--- src/rtl/location_tracker_pkg.sv ---
// Shared encodings for the Dyna-Q location tracker: actions, tracker states
// and the per-move status flags.
package location_tracker_pkg;

    localparam logic [1:0] ACT_UP    = 2'd0;
    localparam logic [1:0] ACT_DOWN  = 2'd1;
    localparam logic [1:0] ACT_LEFT  = 2'd2;
    localparam logic [1:0] ACT_RIGHT = 2'd3;

    typedef enum logic [1:0] {
        ST_IDLE = 2'd0,
        ST_RUN  = 2'd1,
        ST_DONE = 2'd2
    } tracker_state_t;

    typedef struct packed {
        logic moved;
        logic bumped;
        logic at_goal;
        logic ended;
    } move_flags_t;

endpackage

--- src/rtl/grid_step_calc.sv ---
// Combinational next-cell computation for a 4-way grid move; a move that
// would leave the grid keeps the cell and raises bumped.
module grid_step_calc
    import location_tracker_pkg::*;
#(
    parameter int ROW_BITS = 3,
    parameter int COL_BITS = 3,
    parameter int GRID_H   = 8,
    parameter int GRID_W   = 8
) (
    input  logic [ROW_BITS+COL_BITS-1:0] location,
    input  logic [1:0]                   action,
    output logic [ROW_BITS+COL_BITS-1:0] next_location,
    output logic                         bumped
);

    // One extra bit so GRID_H-1 == 2**ROW_BITS-1 still compares cleanly.
    localparam logic [ROW_BITS:0] ROW_LAST = (ROW_BITS+1)'(GRID_H - 1);
    localparam logic [COL_BITS:0] COL_LAST = (COL_BITS+1)'(GRID_W - 1);

    logic [ROW_BITS-1:0] row, row_n;
    logic [COL_BITS-1:0] col, col_n;

    assign {row, col} = location;

    always_comb begin
        row_n  = row;
        col_n  = col;
        bumped = 1'b0;
        case (action)
            ACT_UP:    if (row != '0)                 row_n = row - 1'b1; else bumped = 1'b1;
            ACT_DOWN:  if ({1'b0, row} < ROW_LAST)    row_n = row + 1'b1; else bumped = 1'b1;
            ACT_LEFT:  if (col != '0)                 col_n = col - 1'b1; else bumped = 1'b1;
            default:   if ({1'b0, col} < COL_LAST)    col_n = col + 1'b1; else bumped = 1'b1;
        endcase
    end

    assign next_location = {row_n, col_n};

endmodule

--- src/rtl/location_tracker.sv ---
// Episode-aware agent position tracker: loads a start cell, applies actions
// with edge clamping, counts steps and ends the episode on goal or step limit.
module location_tracker
    import location_tracker_pkg::*;
#(
    parameter int ROW_BITS    = 3,
    parameter int COL_BITS    = 3,
    parameter int DATA_LENGTH = ROW_BITS + COL_BITS,
    parameter int GRID_H      = 8,
    parameter int GRID_W      = 8,
    parameter int STEP_BITS   = 8,
    parameter int MAX_STEPS   = 200
) (
    input  logic                   clk,
    input  logic                   reset,
    input  logic                   start_valid,
    input  logic [DATA_LENGTH-1:0] start_location,
    input  logic [DATA_LENGTH-1:0] goal_location,
    input  logic                   action_valid,
    input  logic [1:0]             action,
    output logic                   action_ready,
    output logic [DATA_LENGTH-1:0] current_location,
    output logic [DATA_LENGTH-1:0] prev_location,
    output logic [1:0]             last_action,
    output logic [STEP_BITS-1:0]   step_count,
    output logic                   move_done,
    output logic                   bumped,
    output logic                   at_goal,
    output logic                   episode_done,
    output logic                   start_err
);

    localparam logic [ROW_BITS:0]    ROW_CNT    = (ROW_BITS+1)'(GRID_H);
    localparam logic [COL_BITS:0]    COL_CNT    = (COL_BITS+1)'(GRID_W);
    localparam logic [STEP_BITS-1:0] STEP_LIMIT = STEP_BITS'(MAX_STEPS);

    tracker_state_t         state, state_n;
    logic                   start_ok, accept;
    logic [DATA_LENGTH-1:0] next_cell;
    logic                   step_bumped;
    logic [STEP_BITS-1:0]   step_inc;
    move_flags_t            flags_n, flags;

    grid_step_calc #(
        .ROW_BITS (ROW_BITS),
        .COL_BITS (COL_BITS),
        .GRID_H   (GRID_H),
        .GRID_W   (GRID_W)
    ) u_step (
        .location      (current_location),
        .action        (action),
        .next_location (next_cell),
        .bumped        (step_bumped)
    );

    assign start_ok = ({1'b0, start_location[DATA_LENGTH-1:COL_BITS]} < ROW_CNT) &&
                      ({1'b0, start_location[COL_BITS-1:0]} < COL_CNT);
    assign action_ready = (state == ST_RUN);
    assign accept       = action_valid && action_ready && !start_valid;
    assign step_inc     = step_count + 1'b1;

    always_comb begin
        flags_n.moved   = accept;
        flags_n.bumped  = accept && step_bumped;
        flags_n.at_goal = accept && (next_cell == goal_location);
        flags_n.ended   = accept && ((next_cell == goal_location) || (step_inc == STEP_LIMIT));
    end

    always_ff @(posedge clk or negedge reset) begin
        if (!reset) state <= ST_IDLE;
        else        state <= state_n;
    end

    // A start request wins over everything, valid or not; a rejected start leaves the state alone.
    always_comb begin
        state_n = state;
        if (start_valid) begin
            if (start_ok) state_n = ST_RUN;
        end else if (flags_n.ended) begin
            state_n = ST_DONE;
        end
    end

    always_ff @(posedge clk or negedge reset) begin
        if (!reset) begin
            current_location <= '0;
            prev_location    <= '0;
            last_action      <= '0;
            step_count       <= '0;
            flags            <= '0;
            start_err        <= 1'b0;
        end else begin
            flags     <= flags_n;
            start_err <= start_valid && !start_ok;
            if (start_valid) begin
                if (start_ok) begin
                    current_location <= start_location;
                    prev_location    <= start_location;
                    step_count       <= '0;
                end
            end else if (accept) begin
                prev_location    <= current_location;
                current_location <= next_cell;
                last_action      <= action;
                step_count       <= step_inc;
            end
        end
    end

    assign move_done    = flags.moved;
    assign bumped       = flags.bumped;
    assign at_goal      = flags.at_goal;
    assign episode_done = flags.ended;

endmodule
--- config.mk ---
export PLATFORM = asap7
export DESIGN_NAME = location_tracker
export DESIGN_NICKNAME = d
export VERILOG_FILES = /design/src/rtl/location_tracker_pkg.sv /design/src/rtl/grid_step_calc.sv /design/src/rtl/location_tracker.sv
export SDC_FILE = /design/constraint.sdc
export NUM_CORES = 1
export LEC_CHECK = 0
export BUFFER_PORTS_ARGS = -buffer_cell BUFx4_ASAP7_75t_R
export CAP_MARGIN = 0
export CORE_MARGIN = 1.2
export CORE_UTILIZATION = 50
export CORNER = TC
export DETAILED_ROUTE_END_ITERATION = 10
export PLACE_DENSITY = 0.78
export SYNTH_ARGS = -nofsm -noshare
export SYNTH_HDL_FRONTEND = slang
export SYNTH_SLANG_ARGS = --single-unit
--- constraint.sdc ---
# times in ps, capacitances in fF
create_clock -name clk -period 280 [get_ports clk]
set_clock_uncertainty 5 [all_clocks]
set_input_delay 14 -clock clk [delete_from_list [all_inputs] [get_ports clk]]
set_output_delay 14 -clock clk [all_outputs]
set_load 2 [all_outputs]
== Word-level counts from Yosys, hierarchy flattened ==
Cells that the tools add are included.
Word-level totals
  bits in registers: 28
  logic and storage cells: 55
  output and inout port bits: 28
  input port bits: 18
Operators by class
  eq/ne operators: 5
  mux-type cells: 19
  bitwise gates (word level): 1
  reductions and logical operators: 14
  order comparisons: 2
  add/sub/neg operators: 5
Operators with widths (count)
  $mux 6: 4
  $mux 8: 2
  $mux 3: 4
  $pmux 3 s2: 2
  $add 8x1->8 const B: 1
  $eq 8x8->1 const B: 1
  $add 3x1->3 const B: 2
  $eq 6x6->1: 1
  $lt 3x3->1 const B: 2
  $reduce_bool 3->1: 2
  $sub 3x1->3 const B: 2
  $logic_and 1x1->1: 5
  $eq 2x1->1 const B: 2
  $mux 1: 4
  $mux 2: 2
  $reduce_bool 2->1: 2
  $pmux 1 s3: 1
  $eq 2x2->1 const B: 1
  $logic_not 2->1: 1
  $reduce_and 2->1: 1
  $reduce_or 2->1: 1
  $logic_not 1->1: 1
  $logic_or 1x1->1: 1
  $not 1->1: 1

== Logic depth before layout (Yosys ltp) ==
Gate-level depths: netlist (run 1).
  word-level depth: 8
  depth in mapped cells: 8
  depth with buffers taken out: 7

== Cells and area by module ==
Synthesis (run 1) repeated with hierarchy kept, for this count alone.
Second synthesis, totals
  cells, all modules: 205
  area, all modules: 27.644 µm²
Modules (own cells, without submodules)
  location_tracker: instances 1, cells each 158, sequential area each 10.614 µm², area each 23.459 µm²
  grid_step_calc: instances 1, cells each 47, sequential area each 0.000 µm², area each 4.184 µm²

== Least setup slack after synthesis (run 1) ==
OpenSTA, ideal clock, no wires.
  kind: register to register
  start: reg current_location[3]
  end: reg flags, in the netlist episode_done
  library setup time: 26.9 ps
  arrival: 268.8 ps
  cell stages (with the launch flop): 9
  setup slack: -20.7 ps
  period minus slack after synthesis: 300.7 ps
  buffers on the path: 1
  required time: 248.1 ps
  cell sequence: DFFASRHQNx1 BUFx6f AND3x1 AO31x2 AO221x2 XOR2x1 NAND2x1 OR5x1 NAND2x1
RTL lines
  start, declared: line location_tracker.sv:22  | output logic [DATA_LENGTH-1:0] current_location,
  start signal, assigned: line location_tracker.sv:97  | current_location <= start_location;
  start signal, assigned: line location_tracker.sv:103  | current_location <= next_cell;
  end signal, assigned: line location_tracker.sv:93  | flags <= flags_n;
  end, declared: line location_tracker.sv:42  | move_flags_t flags_n, flags;

== Worst setup path in the final report (run 1) ==
  start: reg current_location[4]
  end: reg state[1]
On the way
  word-level cells in the longest chain between the ends: 7
  elaborated cells on any way between the ends: 11
  those cells by class: add/sub: 2; order compare: 1; eq/ne: 1; mux: 3; reduce/logical: 4
Ends and longest elaborated chain
  $add 3x1->3 (tied with other cells): line grid_step_calc.sv:32  | ACT_DOWN: if ({1'b0, row} < ROW_LAST) row_n = row + 1'b1; else bumped = 1'b1;
  $mux 3, on equally long branches: line grid_step_calc.sv:32, grid_step_calc.sv:31
  $pmux 3 s2 (*): line grid_step_calc.sv:30  | case (action)
  $eq 6x6->1 (*): line location_tracker.sv:66  | flags_n.ended = accept && ((next_cell == goal_location) || (step_inc == STEP_LIMIT));
  $logic_or 1x1->1 (*): line location_tracker.sv:66
  $logic_and 1x1->1 (*): line location_tracker.sv:66
  $reduce_bool 2->1 (no line) (*)
  end signal, assigned: line location_tracker.sv:71  | else state <= state_n;
  end, declared: line location_tracker.sv:37  | tracker_state_t state, state_n;
Every way passes the cells marked *; elsewhere a longest branch is shown, timed or not.
A chain may end at the register's enable or synchronous reset.

==> reports/metrics.csv, run 1 <==
stage;metric;value;unit
sta;setup_ws;-32.4;ps
yosys;synth_ff_type;DFFASRHQNx1;
route;drt-vias-per-instance;5.99;
sta;slew-limit-headroom;57.4;%
pwr;seqPwrFrac;35.1;%
sta;period_minus_slack;312;ps
route;dr.pass1.iters;4;
sta;worst_pin_slew;136;ps
final_layout;n_antenna_cell;0;
grt;grt_pass1_wl;965;um
yosys;syn_inst;201;
outcome;status;complete, but fails checks;
floorplan;start_util;53.0;%
final_layout;layoutNonFillerInstCount;367;
floorplan;num_io_pins;46;
floorplan;dieWidth;9.76;um
final_layout;drive_gt1_share;47.0;%
final_layout;nNetsFinal;334;
yosys;synth.distinct_cells;36;
place;place.gp.congestion;0.545;
floorplan;dieHeight;9.76;um
grt;first_global_vias;2017;
pwr;total_power;0.282;mW
pwr;clockPowerShare;17.6;%
yosys;synth_top_area_cell;DFFASRHQNx1;
worst_setup_path;arrival;342;ps
place;io_buffers;44;
sta;fin_tns_setup;-120;ps
clocking;cts_sinks;28;
pwr;swShare;36.5;%
sta;final-hold-violation-count;1;
yosys;ys_top_cells_by_area;DFFASRHQNx1 39%, AO21x1 6.1%, NAND2x1 5.5%, INVx1 4.7%, AND3x1 4.2%;
yosys;synth-seq-cells;28;
hold_path;hp-class;in2async;
sta;holdWs;-1.61;ps
route;wl;585;um
yosys;syn-cell-area;27.1;um2
clocking;clk_path_buf_depth;2;
pwr;p_leak;29.3;nW
grt;grtUsageTotal;7.58;%
yosys;synth-seq-area-share;39.1;%
flow_run;cap_violations;0;
final_layout;syn_to_final_growth;39.0;%
pwr;irDropWorstVdd;0.00297;V
place;dp_hpwl;429;um
sta;fmax;3.20;GHz
sta;rsz0062_at_grt;true;
yosys;synth_top_area_share;39.1;%
yosys;syn_avg_cell_area;0.135;um2
grt;grt.overflow.total;0;
clocking;cts_tree;built;
final_layout;fillCellCount;286;
outcome;violations;hold timing, setup timing;
route;ant_nets;0;
worst_setup_path;cp-start-kind;register;
route;drc_errors;0;
route;routedWlPerCell;1.59;um
pwr;powerDensity;7490;nW/um2
clocking;cts_root_buf;BUFx2;
clocking;cts_buffers;3;
route;drt_iter0_markers;20;
yosys;ys_warn_count;1;
worst_setup_path;worstPathMaxFanout;6;
floorplan;rows;26;
worst_setup_path;cp.required;310;ps
floorplan;core;51.2;um2
pwr;netSwitchingPower;0.103;mW
clocking;cts.reportedPaths.clkPinSlew;51;ps
grt;grt_max_degree;29;
floorplan;die_area;95.3;um2
worst_setup_path;crit_type;reg2reg;
worst_setup_path;end_kind;register;
sta;finalCritPeriodShare;112;%
place;dp.cells;334;
pwr;combinationalPowerShare;47.3;%
clocking;htree_levels;1;
sta;drv_slew;0;
route;num_vias;2200;
pwr;p_int;0.179;mW
yosys;async_flop_share;100;%
sta;finalSetupViolCount;4;
clocking;insertion_delay;53;ps
==> state kept, by name, summed over array words and instances, names as in the netlist <==
signal	count
episode_done	1
state	2
at_goal	1
bumped	1
step_count	8
current_location	6
move_done	1
prev_location	6
last_action	2
==> worst paths after layout <==
kind | start | to | slack [ps] | cells after the start
worst max-delay path | current_location[4] | state[1] | -32 | 7
worst min-delay path | reset | step_count[6] | -2 | 3
worst max register to register | current_location[4] | state[1] | -32 | 7
worst min register to register | last_action[0] | last_action[0] | 63 | 2
max in group asynchronous | reset | prev_location[1] | 229 | 3
min in group clk | goal_location[1] | episode_done | 6 | 4
==> layout by cell type (no fill, tap or decap), drive strengths merged, types with 2 or more instances in the layout <==
cell type	n
AND4	2
AO21	20
OA21	10
OR5	2
AO31	2
INV	34
OAI22	2
DFFASRHQN	28
NOR2	9
OR2	3
OR4	3
AND3	14
OR3	5
TIEHI	28
NAND2	17
AOI211	2
OA211	8
AOI221	2
AND2	4
XNOR2	9
BUF	102
AOI21	3
==> through the flow <==
| stage | util (%) | worst slack [ps] | hold WS (ps) | instance area [um2] |
|---|---|---|---|---|
| global placement | 68.8 | -24.2 | 24.2 | 35.2 |
| global route | 73.7 | -42.3 | 4.14 | 37.7 |
| floorplan | - | -10.4 | -12.2 | 28.4 |
| detailed placement | 68.8 | -27.4 | 24.7 | 35.2 |
| finish | 73.7 | -32.4 | -1.61 | 37.7 |
| CTS | 73.3 | -27.7 | 5.85 | 37.5 |
==> cells by family (layout without fill, tap and decap cells) <==
logic type | after synthesis | count (layout) | share of synthesized area, %
simple gates | 59 | 59 | 20.2
compound gates | 53 | 53 | 22.9
buf+inv | 49 | 136 | 11.4
flops | 28 | 28 | 39.1
xor+xnor | 10 | 10 | 6.08
other cells | 2 | 29 | 0.323
==> synthesized netlist by cell type (all sizes together) (2+ instances only) <==
master / instances
BUF: 16
DFFASRHQN: 28
AO21: 20
XNOR2: 9
OAI22: 2
AOI221: 2
AO31: 2
OA211: 8
OR5: 2
OR3: 5
OR2: 3
AND4: 2
INV: 33
AOI211: 2
AND2: 4
OR4: 3
NAND2: 17
NOR2: 9
OA21: 10
AND3: 14
AOI21: 3
==> final cells by class <==
| type | instances | area [um2] | share of cell area (%) |
|---|---|---|---|
| Tie cell | 29 | 1.27 | 3.36 |
| Inverter | 33 | 1.56 | 4.14 |
| Timing Repair Buffer | 99 | 9.07 | 24.1 |
| Sequential cell | 28 | 10.6 | 28.2 |
| Clock buffer | 3 | 0.219 | 0.580 |
| Multi-Input combinational cell | 122 | 13.4 | 35.5 |
| Clock inverter | 1 | 0.0729 | 0.193 |
| Tap cell | 52 | 1.52 | 4.02 |
==> timing repair <==
action / CTS / global route
setup buffers: 3 / 3
endpoints found under the hold margin: 45 / 0
pin swaps: 4 / 3
endpoints found under the setup margin: 4 / 9
resized for setup: 0 / 1
hold buffers: 24 / 0
==> power by group through the flow <==
stage                     combinational, mW  clock [mW]  sequential [mW]
after detailed placement              0.122           0            0.103
final                                 0.133      0.0498           0.0992
after CTS                             0.134      0.0505           0.0990
after global routing                  0.140      0.0535           0.0997
after global placement                0.122           0            0.102
after floorplan                      0.0841           0           0.0994
==> routing by layer <==
layer | wire (um) | track usage (%) | vias up | part of all wire (%)
M6 | 0 | 0 | 0 | 0
M7 | 0 | 0 | - | 0
M3 | 295 | 16.0 | 138 | 50
M2 | 219 | 17.0 | 1183 | 37
M4 | 50 | 1.59 | 23 | 8.5
M1 | - | - | 856 | -
M5 | 20 | 1.91 | 0 | 3.4
==> critical path: stages (launching register included) <==
cell	delay [ps]
DFFASRHQNx1	88
AND2x2	36
AO21x1	22
AOI221x1	23
XNOR2x2	36
NAND2x1	8
OR5x1	60
AOI21x1	17
Note: power is estimated with default switching activity, not from simulation.
==> run 2: changes to the inputs <==
Settings changed: HOLD_SLACK_MARGIN set to 10.0.
==> run 2 against run 1 <==
Net effect:
- the flow finishes with violations (setup timing)
- die area unchanged
- sequential cell count unchanged
- hold slack improved by 14 ps
- core utilization is 1.0 points higher
- sequential power hardly changed
- global-route usage rose by 0.16 points
- first-iteration DRC count is 15% higher
- count of clock-buffer cells in the layout did not move
- register-to-register slack barely moved
- total power grew 0.89%
- largest power group unchanged
- highest routed layer unchanged
==> reports/metrics.csv, run 2 (synthesis results as in run 1) <==
stage;metric;value;unit;change
grt;grt_busiest_layer;M2;;unchanged
worst_setup_path;path_cells;AND2x2 -> AO21x1 -> AOI221x1 -> XNOR2x2 -> NAND2x1 -> OR5x1 -> AOI21x1;;unchanged
outcome;status;complete, but fails checks;;unchanged
grt;grtUsageTotal;7.74;%;was 7.58%
sta;drv_slew;0;;unchanged
final_layout;largest_register_ffs;8;;unchanged
worst_setup_path;arrival;341;ps;was 342 ps
grt;grt_max_degree;29;;unchanged
worst_setup_path;crit_buf_inv;0;;unchanged
sta;holdWs;12.0;ps;was -1.61 ps
route;dr.pass1.iters;2;;was 4
final_layout;final_area;38.2;um2;was 37.7 um2
clocking;cts.reportedPaths.clkPinSlew;52;ps;was 51 ps
pwr;irDropWorstVdd;0.00299;V;was 0.00297 V
final_layout;n_antenna_cell;0;;unchanged
grt;grt.overflow.total;0;;unchanged
place;postPlaceCellArea;35.2;um2;unchanged
clocking;cts_root_buf;BUFx2;;unchanged
worst_setup_path;slowest_delay;88;ps;about the same
final_layout;final_cell_mix;44 x BUFx4, 34 x BUFx2, 29 x BUFx3;;was 44 x BUFx4, 29 x BUFx3, 28 x DFFASRHQNx1, 28 x TIEHIx1
route;ant_nets;0;;unchanged
final_layout;largestRegisters;step_count (8), current_location (6), prev_location (6);;unchanged
floorplan;num_io_pins;46;;unchanged
sta;rsz0062_at_grt;true;;unchanged
sta;setup_ws;-31.5;ps;was -32.4 ps
grt;first_global_vias;2052;;was 2017
floorplan;start_util;53.0;%;unchanged
grt;m4_usage;1.59;%;unchanged
worst_setup_path;crit_type;reg2reg;;unchanged
outcome;violations;setup timing;;was hold timing, setup timing
route;drt_iter0_markers;23;;was 20
sta;slew-limit-headroom;57.9;%;was 57.4%
floorplan;dieWidth;9.76;um;unchanged
sta;final-hold-violation-count;0;;was 1
final_layout;layout_commonest_cell;BUFx4;;unchanged
grt;grt_pass1_wl;981;um;was 965 um
pwr;p_leak;29.8;nW;was 29.3 nW
route;wl;604;um;was 585 um
sta;finalCritPeriodShare;111;%;was 112%
grt;grtUsagem3;16.3;%;was 16.0%
clocking;insertion_delay;53;ps;about the same
place;io_buffers;44;;unchanged
final_layout;syn_to_final_growth;40.9;%;was 39.0%
final_layout;nNetsFinal;341;;was 334
route;drc_errors;0;;unchanged
sta;fmax;3.21;GHz;was 3.20 GHz
pwr;powerDensity;7460;nW/um2;was 7490 nW/um2
sta;finalSetupViolCount;4;;unchanged
worst_setup_path;worstPathMaxFanout;6;;unchanged
floorplan;core;51.2;um2;unchanged
place;place.gp.congestion;0.545;;unchanged
worst_setup_path;cp-start-kind;register;;unchanged
worst_setup_path;end_kind;register;;unchanged
route;num_vias;2272;;was 2200
pwr;total_power;0.285;mW;was 0.282 mW
final_layout;drive_gt1_share;48.1;%;was 47.0%
sta;worst_pin_slew;135;ps;was 136 ps
clocking;clk_path_buf_depth;2;;unchanged
worst_setup_path;cp.required;310;ps;about the same
flow_run;cap_violations;0;;unchanged
place;dp_hpwl;429;um;unchanged
route;drt-vias-per-instance;6.07;;was 5.99
clocking;cts_tree;built;;unchanged
clocking;htree_levels;1;;unchanged
clocking;cts_buffers;3;;unchanged
floorplan;die_area;95.3;um2;unchanged
floorplan;dieHeight;9.76;um;unchanged
worst_setup_path;crit_slowest_cell;DFFASRHQNx1;;unchanged
route;routedWlPerCell;1.61;um;was 1.59 um
clocking;cts_sinks;28;;unchanged
worst_setup_path;critPathTopFamily;simple AND/OR/NAND/NOR gates;;unchanged
grt;m2_usage;17.5;%;was 17.0%
floorplan;rows;26;;unchanged
hold_path;hp-class;in2reg;;was in2async
sta;period_minus_slack;312;ps;about the same
final_layout;regMostFlops;step_count;;unchanged
==> run 2: cell count changes in the layout (fill, tap and decap cells not counted) <==
cell,previous run,this run
BUFx2,27,34
==> run 2: worst paths after layout <==
| kind | startpoint | endpoint | slack [ps] | depth (start not counted) |
|---|---|---|---|---|
| hold reg to reg | last_action[0] | last_action[0] | 64 | 2 |
| max in group asynchronous | reset | prev_location[1] | 215 | 4 |
| setup reg to reg | current_location[4] | state[1] | -32 | 7 |
| hold / removal | goal_location[0] | episode_done | 12 | 4 |
| min in group asynchronous | reset | step_count[6] | 13 | 4 |
| setup / recovery | current_location[4] | state[1] | -32 | 7 |
==> run 2: timing repair <==
action	4_1_cts	5_1_grt
setup endpoints to repair	4	9
endpoints found under the hold margin	48	1
setup buffers	3	3
resized for setup	0	1
pin swaps	4	3
hold buffers	30	1
==> run 2: worst min-delay path, cell delays in order <==
cell and delay, ps:
BUFx4 20, XNOR2x2 22, OR5x1 28, NAND2x1 11
==> run 2: layout make-up <==
cell class              instances  area, um2
tie cells                      29       1.27
repair buffers                106       9.58
multi-input cells             122       13.4
clock inverters                 1     0.0729
well taps                      52       1.52
fillers                       284       13.0
clock buffers                   3      0.219
inverters                      33       1.56
flip-flops and latches         28       10.6
==> run 2: routing by layer <==
layer / wire (um) / part of all wire (%)
M7: 0 / 0
M2: 221 / 37
M5: 21 / 3.5
M3: 306 / 51
M4: 56 / 9.3
M6: 0 / 0
==> run 2: where the power goes <==
part           internal [mW]  switching (mW)
Sequential            0.0927         0.00646
Combinational         0.0753          0.0602
Clock                 0.0128          0.0375
Total                  0.181           0.104
==> run 2: per-stage QoR <==
| step | setup TNS (ps) | cells | util (%) | setup slack, ps |
|---|---|---|---|---|
| after floorplan | -37.7 | 228 | - | -10.4 |
| after detailed placement | -103 | 334 | 68.8 | -27.4 |
| after global placement | -88.1 | 334 | 68.8 | -24.2 |
| final | -115 | 374 | 74.7 | -31.5 |
| after CTS | -104 | 371 | 74.2 | -28.0 |
| after global routing | -166 | 374 | 74.7 | -42.3 |
